File: src/rtl/oled_spi_tx_pkg.sv
// Shared types and constants for the SSD1306 OLED SPI transmitter.
// Holds the controller state encoding and common panel command bytes.
package oled_pkg;

  typedef enum logic [1:0] {
    RST_LOW  = 2'd0,
    RST_WAIT = 2'd1,
    IDLE     = 2'd2,
    SHIFT    = 2'd3
  } oled_state_e;

  localparam logic [7:0] DISPLAY_OFF = 8'hAE;
  localparam logic [7:0] DISPLAY_ON  = 8'hAF;

  function automatic int unsigned max3(input int unsigned a, input int unsigned b,
                                       input int unsigned c);
    int unsigned m;
    m = (a > b) ? a : b;
    m = (m > c) ? m : c;
    return m;
  endfunction

endpackage

File: src/rtl/oled_spi_tx_if.sv
// Byte stream handshake into the OLED transmitter (valid/ready, MSB-first byte + D/C flag).
interface oled_spi_tx_if;
  logic [7:0] s_data;
  logic       s_dc;
  logic       s_valid;
  logic       s_ready;

  modport master (output s_data, output s_dc, output s_valid, input s_ready);
  modport slave  (input s_data, input s_dc, input s_valid, output s_ready);
endinterface

File: src/rtl/oled_tick_gen.sv
// Divide-by-CLK_DIV phase tick generator; a restart pulse realigns the phase
// so the first tick lands exactly CLK_DIV cycles after the restart.
module oled_tick_gen #(
  parameter int CLK_DIV = 4,
  parameter int CNT_W   = 4
) (
  input  logic clk,
  input  logic rst_n,
  input  logic i_restart,
  output logic o_tick
);

  localparam logic [CNT_W-1:0] LAST = CNT_W'(CLK_DIV - 1);

  logic [CNT_W-1:0] r_cnt;

  // Phase counter, cleared on restart and at each tick
  always_ff @(posedge clk or negedge rst_n) begin
    if (!rst_n) begin
      r_cnt <= '0;
    end else if (i_restart) begin
      r_cnt <= '0;
    end else if (r_cnt == LAST) begin
      r_cnt <= '0;
    end else begin
      r_cnt <= r_cnt + CNT_W'(1);
    end
  end

  assign o_tick = !i_restart && (r_cnt == LAST);

endmodule

File: src/rtl/oled_spi_tx.sv
// SPI mode-0 byte transmitter for the SSD1306 OLED, with optional panel
// power-up reset sequence enabled by OLED_SPI_TX_PWRUP_RST_EN.
module oled_spi_tx #(
  parameter int CLK_DIV         = 4,
  parameter int RST_LOW_CYCLES  = 1000,
  parameter int RST_WAIT_CYCLES = 1000
) (
  input  logic          clk,
  input  logic          rst_n,
  oled_spi_tx_if.slave  s,
  output logic          busy,
  output logic          init_done,
  output logic          oled_nrst,
  output logic          oled_dc,
  output logic          oled_sclk,
  output logic          oled_sdin
);

  import oled_pkg::*;

  localparam int unsigned MAXC = max3(CLK_DIV, RST_LOW_CYCLES, RST_WAIT_CYCLES);
  localparam int          CW   = $clog2(MAXC) + 1;

`ifdef OLED_SPI_TX_PWRUP_RST_EN
  localparam logic [CW-1:0] LOW_LAST    = CW'(RST_LOW_CYCLES);
  localparam logic [CW-1:0] WAIT_LAST   = CW'(RST_WAIT_CYCLES - 1);
  localparam oled_state_e   RESET_STATE = RST_LOW;
`else
  localparam oled_state_e   RESET_STATE = IDLE;
`endif

  oled_state_e r_state, w_state_nx;
`ifdef OLED_SPI_TX_PWRUP_RST_EN
  logic [CW-1:0] r_cnt, w_cnt_nx;
`endif
  logic [2:0] r_bit_cnt, w_bit_cnt_nx;
  logic [7:0] r_shreg, w_shreg_nx;
  logic r_sclk, w_sclk_nx;
  logic r_sdin, w_sdin_nx;
  logic r_dc, w_dc_nx;
  logic r_nrst, w_nrst_nx;
  logic r_ready, w_ready_nx;
  logic r_init_done, w_init_done_nx;
  logic r_busy, w_busy_nx;
  logic w_accept;
  logic w_restart;
  logic w_tick;

  oled_tick_gen #(
    .CLK_DIV (CLK_DIV),
    .CNT_W   (CW)
  ) u_tick (
    .clk       (clk),
    .rst_n     (rst_n),
    .i_restart (w_restart),
    .o_tick    (w_tick)
  );

  assign w_accept = s.s_valid && r_ready && (r_state == IDLE);

  // Next-state and next-output logic for the power-up / idle / shift controller
  always_comb begin
    w_state_nx     = r_state;
`ifdef OLED_SPI_TX_PWRUP_RST_EN
    w_cnt_nx       = r_cnt;
    w_nrst_nx      = r_nrst;
    w_init_done_nx = r_init_done;
`else
    w_nrst_nx      = 1'b1;
    w_init_done_nx = 1'b1;
`endif
    w_bit_cnt_nx   = r_bit_cnt;
    w_shreg_nx     = r_shreg;
    w_sclk_nx      = r_sclk;
    w_sdin_nx      = r_sdin;
    w_dc_nx        = r_dc;
    w_restart      = 1'b0;

    case (r_state)
`ifdef OLED_SPI_TX_PWRUP_RST_EN
      RST_LOW: begin
        w_nrst_nx = 1'b0;
        w_sclk_nx = 1'b0;
        if (r_cnt == LOW_LAST) begin
          w_state_nx = RST_WAIT;
          w_cnt_nx   = '0;
          w_nrst_nx  = 1'b1;
        end else begin
          w_cnt_nx   = r_cnt + CW'(1);
        end
      end
      RST_WAIT: begin
        w_sclk_nx = 1'b0;
        if (r_cnt == WAIT_LAST) begin
          w_state_nx     = IDLE;
          w_cnt_nx       = '0;
          w_init_done_nx = 1'b1;
        end else begin
          w_cnt_nx       = r_cnt + CW'(1);
        end
      end
`endif
      IDLE: begin
        w_sclk_nx = 1'b0;
        if (w_accept) begin
          w_state_nx   = SHIFT;
          w_shreg_nx   = {s.s_data[6:0], 1'b0};
          w_sdin_nx    = s.s_data[7];
          w_dc_nx      = s.s_dc;
          w_bit_cnt_nx = 3'd0;
          w_restart    = 1'b1;
        end else begin
          w_state_nx   = IDLE;
        end
      end
      SHIFT: begin
        if (w_tick) begin
          if (!r_sclk) begin
            w_sclk_nx = 1'b1;
          end else begin
            // Falling edge closes a bit; the 3-bit counter wraps to 0 after bit 7
            w_sclk_nx    = 1'b0;
            w_bit_cnt_nx = r_bit_cnt + 3'd1;
            if (r_bit_cnt == 3'd7) begin
              w_state_nx = IDLE;
            end else begin
              w_sdin_nx  = r_shreg[7];
              w_shreg_nx = {r_shreg[6:0], 1'b0};
            end
          end
        end else begin
          w_sclk_nx = r_sclk;
        end
      end
      default: begin
        w_state_nx = IDLE;
        w_sclk_nx  = 1'b0;
      end
    endcase

    w_ready_nx = (w_state_nx == IDLE);
    w_busy_nx  = (w_state_nx != IDLE);
  end

  // State and registered panel/handshake outputs
  always_ff @(posedge clk or negedge rst_n) begin
    if (!rst_n) begin
      r_state     <= RESET_STATE;
`ifdef OLED_SPI_TX_PWRUP_RST_EN
      r_cnt       <= '0;
`endif
      r_bit_cnt   <= 3'd0;
      r_shreg     <= 8'd0;
      r_sclk      <= 1'b0;
      r_sdin      <= 1'b0;
      r_dc        <= 1'b0;
      r_nrst      <= 1'b0;
      r_ready     <= 1'b0;
      r_init_done <= 1'b0;
      r_busy      <= 1'b1;
    end else begin
      r_state     <= w_state_nx;
`ifdef OLED_SPI_TX_PWRUP_RST_EN
      r_cnt       <= w_cnt_nx;
`endif
      r_bit_cnt   <= w_bit_cnt_nx;
      r_shreg     <= w_shreg_nx;
      r_sclk      <= w_sclk_nx;
      r_sdin      <= w_sdin_nx;
      r_dc        <= w_dc_nx;
      r_nrst      <= w_nrst_nx;
      r_ready     <= w_ready_nx;
      r_init_done <= w_init_done_nx;
      r_busy      <= w_busy_nx;
    end
  end

  assign s.s_ready = r_ready;
  assign busy      = r_busy;
  assign init_done = r_init_done;
  assign oled_nrst = r_nrst;
  assign oled_dc   = r_dc;
  assign oled_sclk = r_sclk;
  assign oled_sdin = r_sdin;

endmodule

File: src/flat_wrapper.sv
// flat-port wrapper written by rule: the top's interface ports become plain ports
module oled_spi_tx_flat import oled_pkg::*;
#(
  parameter int CLK_DIV         = 4,
  parameter int RST_LOW_CYCLES  = 1000,
  parameter int RST_WAIT_CYCLES = 1000
)
  (clk, rst_n, busy, init_done, oled_nrst, oled_dc, oled_sclk, oled_sdin, s_s_data, s_s_dc, s_s_valid, s_s_ready);
  oled_spi_tx_if s_i ();
  input  logic clk;
  input  logic rst_n;
  output logic busy;
  output logic init_done;
  output logic oled_nrst;
  output logic oled_dc;
  output logic oled_sclk;
  output logic oled_sdin;
  input wire logic [$bits(s_i.s_data)-1:0] s_s_data;
  input wire logic [$bits(s_i.s_dc)-1:0] s_s_dc;
  input wire logic [$bits(s_i.s_valid)-1:0] s_s_valid;
  output wire logic [$bits(s_i.s_ready)-1:0] s_s_ready;
  assign s_i.s_data = s_s_data;
  assign s_i.s_dc = s_s_dc;
  assign s_i.s_valid = s_s_valid;
  assign s_s_ready = s_i.s_ready;
  oled_spi_tx #(.CLK_DIV(CLK_DIV), .RST_LOW_CYCLES(RST_LOW_CYCLES), .RST_WAIT_CYCLES(RST_WAIT_CYCLES)) u_core (.clk(clk), .rst_n(rst_n), .s(s_i), .busy(busy), .init_done(init_done), .oled_nrst(oled_nrst), .oled_dc(oled_dc), .oled_sclk(oled_sclk), .oled_sdin(oled_sdin));
endmodule
File: config.mk
export PLATFORM = ihp-sg13g2
export DESIGN_NAME = oled_spi_tx_flat
export DESIGN_NICKNAME = d
export VERILOG_FILES = /design/src/rtl/oled_spi_tx_pkg.sv /design/src/rtl/oled_spi_tx_if.sv /design/src/rtl/oled_tick_gen.sv /design/src/rtl/oled_spi_tx.sv /design/src/flat_wrapper.sv
export SDC_FILE = /design/constraint.sdc
export NUM_CORES = 1
export LEC_CHECK = 0
export BUFFER_PORTS_ARGS = -buffer_cell sg13g2_buf_2
export CORE_MARGIN = 20
export CORE_UTILIZATION = 42
export DETAILED_ROUTE_END_ITERATION = 12
export GPL_ROUTABILITY_DRIVEN = 1
export SLEW_MARGIN = 20
export SYNTH_ARGS = -nofsm -noshare
export SYNTH_HDL_FRONTEND = slang
export SYNTH_SLANG_ARGS = --single-unit
File: constraint.sdc
create_clock -name clk -period 2.65 [get_ports clk]
set_clock_uncertainty 0.2 [all_clocks]
set_input_delay 0.53 -clock clk [delete_from_list [all_inputs] [get_ports clk]]
set_output_delay 0.53 -clock clk [all_outputs]
set_load 0.05 [all_outputs]
# Word-level counts from Yosys, hierarchy flattened
# Cells that the tools add are included.
# word_totals
reg_bits	30
input_bits	12
word_cells	56
# classes
add_sub_neg	2
eq_ne	10
muxes	26
reduce_logical	8
# ops
operator	n
$mux 8	4
$mux 11	2
$pmux 8 s2	1
$add 11x1->11 const B	1
$eq 11x2->1 const B	1
$mux 1	10
$mux 3	3
$eq 2x2->1 const B	3
$mux 2	3
$ne 2x2->1 const B	3
$pmux 3 s2	1
$reduce_and 5->1	1
$ne 2x1->1 const B	2
$pmux 2 s2	1
$reduce_and 4->1	1
$add 3x1->3 const B	1
$eq 3x3->1 const B	1
$logic_and 1x1->1	3
$pmux 1 s2	1
$reduce_and 2->1	1
$reduce_bool 2->1	1
$logic_not 1->1	1

# Depth between registers and ports, before layout
# Gate-level depths: netlist (run 1).
# logic_depth
ltp_word	9
mapped_depth	5
depth_no_buf	4

# Hierarchy
# From an unflattened synthesis (run 1), not the netlist that was laid out.
# hier_totals
cells_unflattened	122
area_unflattened_um2	2416.7
# by_module_without_submodules
mod	instances	cells_each	area_per_inst_um2	seq_area_each_um2
oled_spi_tx	1	64	1406.1	832.8
oled_tick_gen	1	58	1010.6	538.9

# Worst setup path before layout (run 1)
# No wires, ideal clock.
# synth_path
path_kind	in2reg
from	input s_s_valid
to	register u_core.r_shreg[2]
setup_time_ps	138
arrival_ps	981
slack_ps	1331
stages	5
path_buffers	1
path_cell_list	nand2_1 > nor2_1 > buf_2 > nor2_1 > a221oi_1
# synth_via
elab_chain_len	8
# synth_rtl
item	line_no	text
from (decl)	flat_wrapper.sv:20	input wire logic [$bits(s_i.s_valid)-1:0] s_s_valid;
$logic_and 1x1->1 * (2 in series)	oled_spi_tx.sv:59	assign w_accept = s.s_valid && r_ready && (r_state == IDLE);
$mux 1	oled_spi_tx.sv:105	if (w_accept) begin
$mux 1	oled_spi_tx.sv:79	case (r_state)
$logic_not 1->1	oled_tick_gen.sv:30	assign o_tick = !i_restart && (r_cnt == LAST);
$logic_and 1x1->1	oled_tick_gen.sv:30	
$ne 2x2->1 (no line)	n/a	
$reduce_and 5->1 (no line) *	n/a	
to (signal assigned)	oled_spi_tx.sv:167	r_shreg <= w_shreg_nx;
to (decl)	oled_spi_tx.sv:37	logic [7:0] r_shreg, w_shreg_nx;
# Mark *: on every way between the ends. The rest lies on a longest branch, timed or not.
# A chain may end at the register's enable or synchronous reset.

# Final worst setup path (run 1)
# layout_path
from	input s_s_valid
to	register u_core.r_shreg[4]
# The elaborated chain is that of the path after synthesis.

==> results.json, run 1 <==
{
  "syn_inst": 146,
  "yosysWarningCount": 1,
  "power_uw": 1350,
  "syn-mean-instance-area_um2": 18.0,
  "status": "finished, final reports clean",
  "cts_tree": "done",
  "drt_pass1_iterations": 4,
  "grt_pass1_wl_um": 6570,
  "clk_pin_slew_worst_paths_ns": 0.05,
  "mostFrequentLayoutCells": "nor2_1 (36), dfrbpq_1 (28), buf_2 (18)",
  "leakagePower_uw": 0.207,
  "taps": 0,
  "grt_pass1_vias": 1097,
  "cts_resized": 0,
  "required_ns": 2.50,
  "yosys_most_used_dff": "dfrbpq_1",
  "cp-end-kind": "flop",
  "cts_buffers": 5,
  "grt_remaining_overflow": 0,
  "die_area_um2": 14200,
  "peakVddDrop_mv": 2.38,
  "cp_max_fo": 8,
  "grt_max_degree": 9,
  "ant_nets": 0,
  "gp_congestion": 0.496,
  "cpPeakStageDelay_ns": 0.24,
  "syn_nets": 158,
  "htreeDepth": 2,
  "start_util_pct": 44.1,
  "finalSetupViolations": 0,
  "vias": 1069,
  "crit_slowest_cell": "buf_1",
  "final_util_pct": 47.6,
  "maxCapViolations": 0,
  "crit_top_cell": "nor2_1",
  "rsz0062_at_grt": "false",
  "fin_nets": 183,
  "cts_root_buf": "buf_4",
  "holdBufCountCts": 0,
  "place_hpwl_um": 3010,
  "fin_crit_sh_pct": 56.1,
  "ys_types": 31,
  "wl_um": 4000,
  "postCtsSetupBuffers": 0,
  "maxClockFrequency_ghz": 0.672,
  "syn_area_um2": 2630,
  "start_kind": "input pin",
  "fin_setup_tns_ns": 0,
  "path_cells": "buf_2, nand2_1, nor2_1, buf_1, nor2_1, a221oi_1",
  "relSlewSlack_pct": 85.5,
  "slew_violations": 0,
  "min_path_type": "flop to flop",
  "coreArea_um2": 5950,
  "layout_commonest_cell": "nor2_1",
  "dpl_worst_slack_ns": 0.950,
  "hold_viol": 0,
  "clkSinkCount": 28,
  "drc_errors": 0,
  "drv_fanout": 0,
  "period_minus_slack_ns": 1.49,
  "worstPathArrival_ns": 1.34,
  "fp-row-count": 20,
  "avgRoutedWirePerCell_um": 23.7,
  "numPortBuffers": 18,
  "worstMarginPinSlew_ns": 0.364,
  "clk_latency_ns": 0.19,
  "drtIter0Drc": 34,
  "area_growth_pct": 7.88,
  "placed_cells": 164,
  "vias_per_cell": 6.33,
  "die_w_um": 119,
  "antenna_found_initial": 0,
  "ys_seq_area_share_pct": 52.2,
  "power_density_nw_per_um2": 475,
  "setup_ws_ns": 1.16,
  "fin_cells": 169,
  "post_route_cells_drive_above_1_share_pct": 19.5,
  "grt_use_total_pct": 4.13,
  "clockBufferDepth": 2,
  "crit_type": "input pin to flop",
  "ios": 19,
  "diodes": 0,
  "ys_ff_latch": 28,
  "die_h_um": 119
}
report_power, final:
group	switching [uW]	internal, uW	total [uW]
clock network	81.6	69.8	152
logic	188	161	349
registers	83.2	762	846
worst paths after layout:
path | start | endpoint | slack (ns) | cells past startpoint
min in group asynchronous | rst_n | u_core.r_shreg[4] | 0.36 | 1
worst min register to register | u_core.u_tick.r_cnt[0] | u_core.u_tick.r_cnt[0] | 0.12 | 1
worst min-delay path | u_core.u_tick.r_cnt[0] | u_core.u_tick.r_cnt[0] | 0.12 | 1
worst max register to register | u_core.u_tick.r_cnt[6] | u_core.r_shreg[4] | 1.26 | 5
worst max-delay path | s_s_valid | u_core.r_shreg[4] | 1.16 | 6
max in group asynchronous | rst_n | u_core.r_bit_cnt[1] | 1.57 | 2
synthesized netlist by cell type (all sizes together), types with 2 or more instances:
| cell | n | area, um2 |
|---|---|---|
| a221oi | 8 | 116 |
| a22oi | 2 | 21.7 |
| and2 | 6 | 56.2 |
| and4 | 3 | 47.2 |
| buf | 7 | 79.8 |
| dfrbpq | 28 | 1370 |
| inv | 6 | 34.5 |
| mux2 | 8 | 145 |
| nand2 | 8 | 61.7 |
| nand3 | 5 | 45.4 |
| nand4 | 3 | 32.7 |
| nor2 | 36 | 261 |
| nor3 | 4 | 43.5 |
| nor4 | 3 | 65.3 |
| o21ai | 2 | 18.1 |
| xnor2 | 4 | 58.1 |
| xor2 | 7 | 102 |
per-stage QoR:
stage | area, um2 | hold slack [ns]
6_report | 2830 | 0.119
3_5_place_dp | 2760 | 0.103
5_1_grt | 2830 | 0.138
4_1_cts | 2830 | 0.118
2_1_floorplan | 2630 | 0.0773
3_3_place_gp | 2760 | 0.0926
logic make-up (layout without fill, tap and decap cells):
family / after synthesis / count (layout) / share of synthesized area [%]
buf+inv: 13 / 36 / 4.35
other cells: 1 / 1 / 0.276
compound gates: 13 / 13 / 6.49
flops: 28 / 28 / 52.2
simple gates: 72 / 72 / 25.0
mux: 8 / 8 / 5.53
xor+xnor: 11 / 11 / 6.08
critical path, delay by kind of cell:
family | cells | cell delay [ns]
AO/OA/AOI/OAI | 1 | 0.16
AND/OR/NAND/NOR | 3 | 0.35
buffers and inverters | 2 | 0.30
sequential cells by signal, indices dropped and copies added (netlist names):
signal / count
u_core.r_bit_cnt: 3
u_core.oled_sclk: 1
u_core.s.s_ready: 1
u_core.r_state: 1
u_core.busy: 1
u_core.r_shreg: 7
u_core.oled_sdin: 1
u_core.u_tick.r_cnt: 11
u_core.oled_dc: 1
u_core.oled_nrst: 1
routing by layer:
layer / GRT usage [%] / wire [um] / vias to the layer above
Metal1: - / - / 568
Metal2: 10.1 / 2140 / 484
Metal3: 6.86 / 1820 / 17
Metal4: 0 / 44 / 0
Metal5: 0 / 0 / -
layout make-up:
cell class / count / area (um2)
multi-input combinational: 104 / 1130
tie: 1 / 7.26
fill: 346 / 3120
timing repair buffer: 25 / 214
sequential: 28 / 1370
clock buffer: 5 / 72.6
inverter: 6 / 34.5
Power figures use the tool's default switching activity.
==> inputs of run 2 (changes only) <==
- clock period: 2.65 -> 1.3 ns (I/O delays scaled with it)
==> run 2 against run 1 <==
Sequential share of layout area is 1.2 points lower. Clock power grew 110%. Sequential cell count is the same. Combinational power up 110%. Non-clock buffer count is 8 higher. Register-to-register slack lost 1.2 ns. Die area stayed put. Critical path depth is 1 lower. Cell count grew 4.7%. Via count increased by 2.2%. Power up 110%. Largest power group unchanged.
==> results.json, run 2 (synthesis gave the netlist of run 1 again) <==
{
  "status": "finished, final reports clean",
  "power_density_nw_per_um2": 950,
  "start_kind": "flop",
  "holdWs_ns": 0.0526,
  "die_w_um": 119,
  "cts_tree": "done",
  "largest_reg_flops": 11,
  "htreeDepth": 2,
  "worstPathArrival_ns": 1.12,
  "drv_fanout": 0,
  "finalSetupViolations": 0,
  "avgRoutedWirePerCell_um": 23.3,
  "slew_violations": 0,
  "drc_errors": 0,
  "coreArea_um2": 5950,
  "maxCapViolations": 0,
  "min_path_type": "input pin to flop",
  "leakagePower_uw": 0.201,
  "hp-start": "s_s_dc",
  "maxClockFrequency_ghz": 0.795,
  "grt_remaining_overflow": 0,
  "period_minus_slack_ns": 1.26,
  "vias": 1092,
  "crit_type": "flop to flop",
  "fin_crit_sh_pct": 96.8,
  "required_ns": 1.17,
  "max_flop_register": "u_core.u_tick.r_cnt",
  "taps": 0,
  "ant_nets": 0,
  "antenna_found_initial": 0,
  "grt_pass1_wl_um": 6780,
  "drt_pass1_iterations": 4,
  "wl_um": 4120,
  "fin_setup_tns_ns": 0,
  "worst-path-buf-inv": 1,
  "hold_viol": 0,
  "clk_pin_slew_worst_paths_ns": 0.05,
  "cp_max_fo": 8,
  "vias_per_cell": 6.17,
  "placed_cells": 171,
  "grt_use_total_pct": 4.32,
  "layout_commonest_cell": "nor2_1",
  "place_hpwl_um": 3070,
  "die_area_um2": 14200,
  "drtIter0Drc": 61,
  "diodes": 0,
  "clockBufferDepth": 2,
  "start_util_pct": 44.1,
  "ios": 19,
  "rsz0062_at_grt": "false",
  "fin_cells": 177,
  "peakVddDrop_mv": 3.31,
  "cp-end-kind": "flop",
  "fp-row-count": 20,
  "path_cells": "nor4_2, and4_2, a21o_2, buf_8, a221oi_1",
  "mostFrequentLayoutCells": "nor2_1 (36), dfrbpq_1 (26), buf_2 (20)",
  "post_route_cells_drive_above_1_share_pct": 21.5,
  "top_regs": "u_core.u_tick.r_cnt (11), u_core.r_shreg (7), u_core.r_bit_cnt (3)",
  "die_h_um": 119,
  "worstSetupStartpoint": "u_core.u_tick.r_cnt[7]",
  "clkSinkCount": 28,
  "r2r-start": "u_core.u_tick.r_cnt[7]",
  "cpPeakStageDelay_ns": 0.24,
  "grt_max_degree": 9,
  "cts_root_buf": "buf_4",
  "cts_buffers": 5,
  "area_growth_pct": 11.0,
  "fin_nets": 191,
  "relSlewSlack_pct": 87.9,
  "rrSetupSlack_ns": 0.04,
  "critPathTopFamily": "simple AND/OR/NAND/NOR gates",
  "crit_slowest_cell": "and4_2",
  "numPortBuffers": 18,
  "clk_latency_ns": 0.20,
  "grt_pass1_vias": 1139,
  "gp_congestion": 0.498,
  "worstMarginPinSlew_ns": 0.303
}
[run 2: final cells by class]
cell class,instances,area [um2]
Timing Repair Buffer,33,292
Tie cell,1,7.26
Sequential cell,28,1380
Fill cell,349,3040
Inverter,6,34.5
Clock buffer,5,72.6
Multi-Input combinational cell,104,1130
[run 2: power by group]
group | switching [uW] | internal, uW | total [uW]
combinational | 394 | 340 | 734
clock | 175 | 142 | 317
sequential | 163 | 1550 | 1720
total | 732 | 2040 | 2770
[run 2: per-layer routing]
metal	up-vias	track usage, %	routed length (um)
Metal5	-	0	0
Metal2	489	11.3	2180
Metal3	18	6.58	1850
Metal1	585	-	-
Metal4	0	0.0684	85
[run 2: final timing paths]
kind	endpoint	depth (start not counted)
worst max-delay path	u_core.r_shreg[4]	5
worst min-delay path	u_core.oled_dc	2
worst max register to register	u_core.r_shreg[4]	5
worst min register to register	u_core.u_tick.r_cnt[0]	1
max in group asynchronous	u_core.oled_sdin	2
min in group asynchronous	u_core.u_tick.r_cnt[1]	1
[run 2: timing repair]
item	in CTS	in global routing
gates resized for setup	0	2
endpoints found under the setup margin	0	3
setup buffers	0	1
hold buffers	0	0
[run 2: per-stage QoR]
stage	setup slack [ns]	utilization, %	power [uW]	area [um2]
2_1_floorplan	0.102	-	2280	2630
3_3_place_gp	0.0965	47.6	2440	2830
3_5_place_dp	0.00354	47.6	2470	2830
4_1_cts	0.0435	48.8	2780	2900
5_1_grt	0.00918	49.0	2910	2910
6_report	0.0422	49.0	2770	2910
==> inputs of run 3 (changes only) <==
- clock period: 1.3 -> 1.2 ns (I/O delays scaled with it)
==> run 3 against run 2 <==
The flow now finishes with violations (setup timing). Sequential share of layout area is 1.4 points lower. Setup slack worse by 0.049 ns. Via count up 3.9%. First-iteration DRC count shrank 25%. Cell count up 6.2%. Global-route usage barely moved. Cell area rose by 3.2%. Critical path type unchanged. Largest power group unchanged.
==> results.json, run 3 (synthesis gave the netlist of run 1 again) <==
{
  "power_density_nw_per_um2": 1020,
  "wl_metal3_um": 1880,
  "max_flop_register": "u_core.u_tick.r_cnt",
  "grt_max_degree": 9,
  "antenna_found_initial": 0,
  "final_util_pct": 50.5,
  "hold_end": "u_core.oled_dc",
  "reg2reg_depth": 5,
  "die_h_um": 119,
  "gp_congestion": 0.498,
  "fillers": 357,
  "wl_um": 4240,
  "required_ns": 1.06,
  "maxCapViolations": 0,
  "coreArea_um2": 5950,
  "cts_buffers": 5,
  "cp_max_fo": 8,
  "ant_nets": 0,
  "finalSetupViolations": 2,
  "period_minus_slack_ns": 1.21,
  "multiInputGateArea_um2": 1130,
  "ios": 19,
  "violations": "setup timing",
  "drtIter0Drc": 46,
  "wl_metal2_um": 2300,
  "clkSinkCount": 28,
  "grt_pass1_vias": 1187,
  "route.metal4.wl_um": 62,
  "drc_errors": 0,
  "maxClockFrequency_ghz": 0.828,
  "start_kind": "flop",
  "hp-start": "s_s_dc",
  "rsz0062_at_grt": "true",
  "numPortBuffers": 18,
  "slew_violations": 0,
  "highest_layer": "Metal4",
  "vias": 1135,
  "worstSetupStartpoint": "u_core.u_tick.r_cnt[7]",
  "clk_pin_slew_worst_paths_ns": 0.05,
  "rrSetupSlack_ns": -0.007,
  "fin_cells": 188,
  "status": "complete, but fails checks",
  "hold_viol": 0,
  "hold-path-cell-count": 2,
  "cp-end-kind": "flop",
  "cts_root_buf": "buf_4",
  "vias_per_cell": 6.04,
  "top_regs": "u_core.u_tick.r_cnt (11), u_core.r_shreg (7), u_core.r_bit_cnt (3)",
  "fin_crit_sh_pct": 101,
  "crit_slowest_cell": "and4_2",
  "clk_latency_ns": 0.19,
  "drv_fanout": 0,
  "layout_commonest_cell": "nor2_1",
  "largest_reg_flops": 11,
  "mostFrequentLayoutCells": "nor2_1 (36), dfrbpq_1 (24), buf_2 (21), buf_1 (21)",
  "drt_pass1_iterations": 4,
  "grt_use_total_pct": 4.37,
  "grt_pass1_wl_um": 7000,
  "holdBufCountCts": 0,
  "grt_remaining_overflow": 0,
  "setup_ws_ns": -0.00702,
  "r2r-end": "u_core.r_shreg[4]",
  "relSlewSlack_pct": 90.9,
  "crit_type": "flop to flop",
  "worst-path-buf-inv": 1,
  "worstMarginPinSlew_ns": 0.229,
  "min_path_type": "input pin to flop",
  "placed_cells": 181,
  "fp-row-count": 20,
  "diodes": 0,
  "post_route_cells_drive_above_1_share_pct": 22.9,
  "avgRoutedWirePerCell_um": 22.5,
  "place_hpwl_um": 3280,
  "r2r-start": "u_core.u_tick.r_cnt[7]",
  "taps": 0,
  "htreeDepth": 2,
  "worstPathArrival_ns": 1.07,
  "die_area_um2": 14200,
  "regArea_um2": 1380,
  "path_cells": "nor4_2, and4_2, a21o_2, buf_8, a221oi_1",
  "cts_tree": "done",
  "fin_nets": 202,
  "die_w_um": 119,
  "cpPeakStageDelay_ns": 0.23,
  "leakagePower_uw": 0.197,
  "area_growth_pct": 14.6,
  "peakVddDrop_mv": 10.2,
  "start_util_pct": 44.1,
  "critPathTopFamily": "simple AND/OR/NAND/NOR gates",
  "clockBufferDepth": 2
}
-- run 3: cell types whose count changed in the layout (fill, tap and decap cells not counted), sizes merged --
cell	before	now
buf	38	49
-- run 3: worst max-delay path by stage --
stage | endpoint | slack (ns) | cells past startpoint
after global routing | u_core.r_shreg[4] | -0.07 | 5
after floorplan | u_core.oled_sdin | 0.002 | 4
after detailed placement | u_core.r_shreg[4] | -0.04 | 6
final | u_core.r_shreg[4] | -0.007 | 5
after CTS | u_core.r_shreg[4] | -0.005 | 5
after global placement | u_core.r_shreg[7] | 0.007 | 6
-- run 3: timing repair --
| action | 4_1_cts | 5_1_grt |
|---|---|---|
| pin swaps | 0 | 15 |
| setup endpoints to repair | 2 | 14 |
| setup buffers | 0 | 2 |
| resized for setup | 1 | 5 |
-- run 3: layout make-up --
type | instances | area share, %
Clock buffer | 5 | 2.41
Inverter | 6 | 1.15
Multi-Input combinational cell | 104 | 37.7
Sequential cell | 28 | 45.8
Tie cell | 1 | 0.241
Timing Repair Buffer | 44 | 12.7
-- run 3: stage by stage --
step | instance area (um2) | setup WS [ns] | TNS [ns] | hold slack (ns) | total power [uW]
floorplan | 2630 | 0.00201 | 0 | 0.0773 | 2470
global placement | 2910 | 0.00734 | 0 | 0.0923 | 2680
finish | 3010 | -0.00702 | -0.00986 | 0.0362 | 3060
CTS | 2980 | -0.00501 | -0.00501 | 0.0288 | 3060
global route | 3010 | -0.0699 | -0.577 | 0.0323 | 3210
detailed placement | 2910 | -0.0401 | -0.141 | 0.104 | 2720
-- run 3: per-layer routing --
| layer | GRT usage (%) | vias to the layer above |
|---|---|---|
| Metal1 | - | 606 |
| Metal4 | 0 | 0 |
| Metal3 | 6.83 | 16 |
| Metal2 | 11.2 | 513 |
| Metal5 | 0 | - |
-- run 3: worst reg2reg max path: stages (launching register included) --
cell      delay [ns]
dfrbpq_2        0.19
nor4_2          0.16
and4_2          0.23
a21o_2          0.14
buf_8           0.09
a221oi_1        0.07
-- run 3: power by group --
group          switching (uW)  internal, uW  total [uW]
Combinational             467           403         870
Clock                     178           154         332
Sequential                161          1690        1850
Total                     806          2250        3060
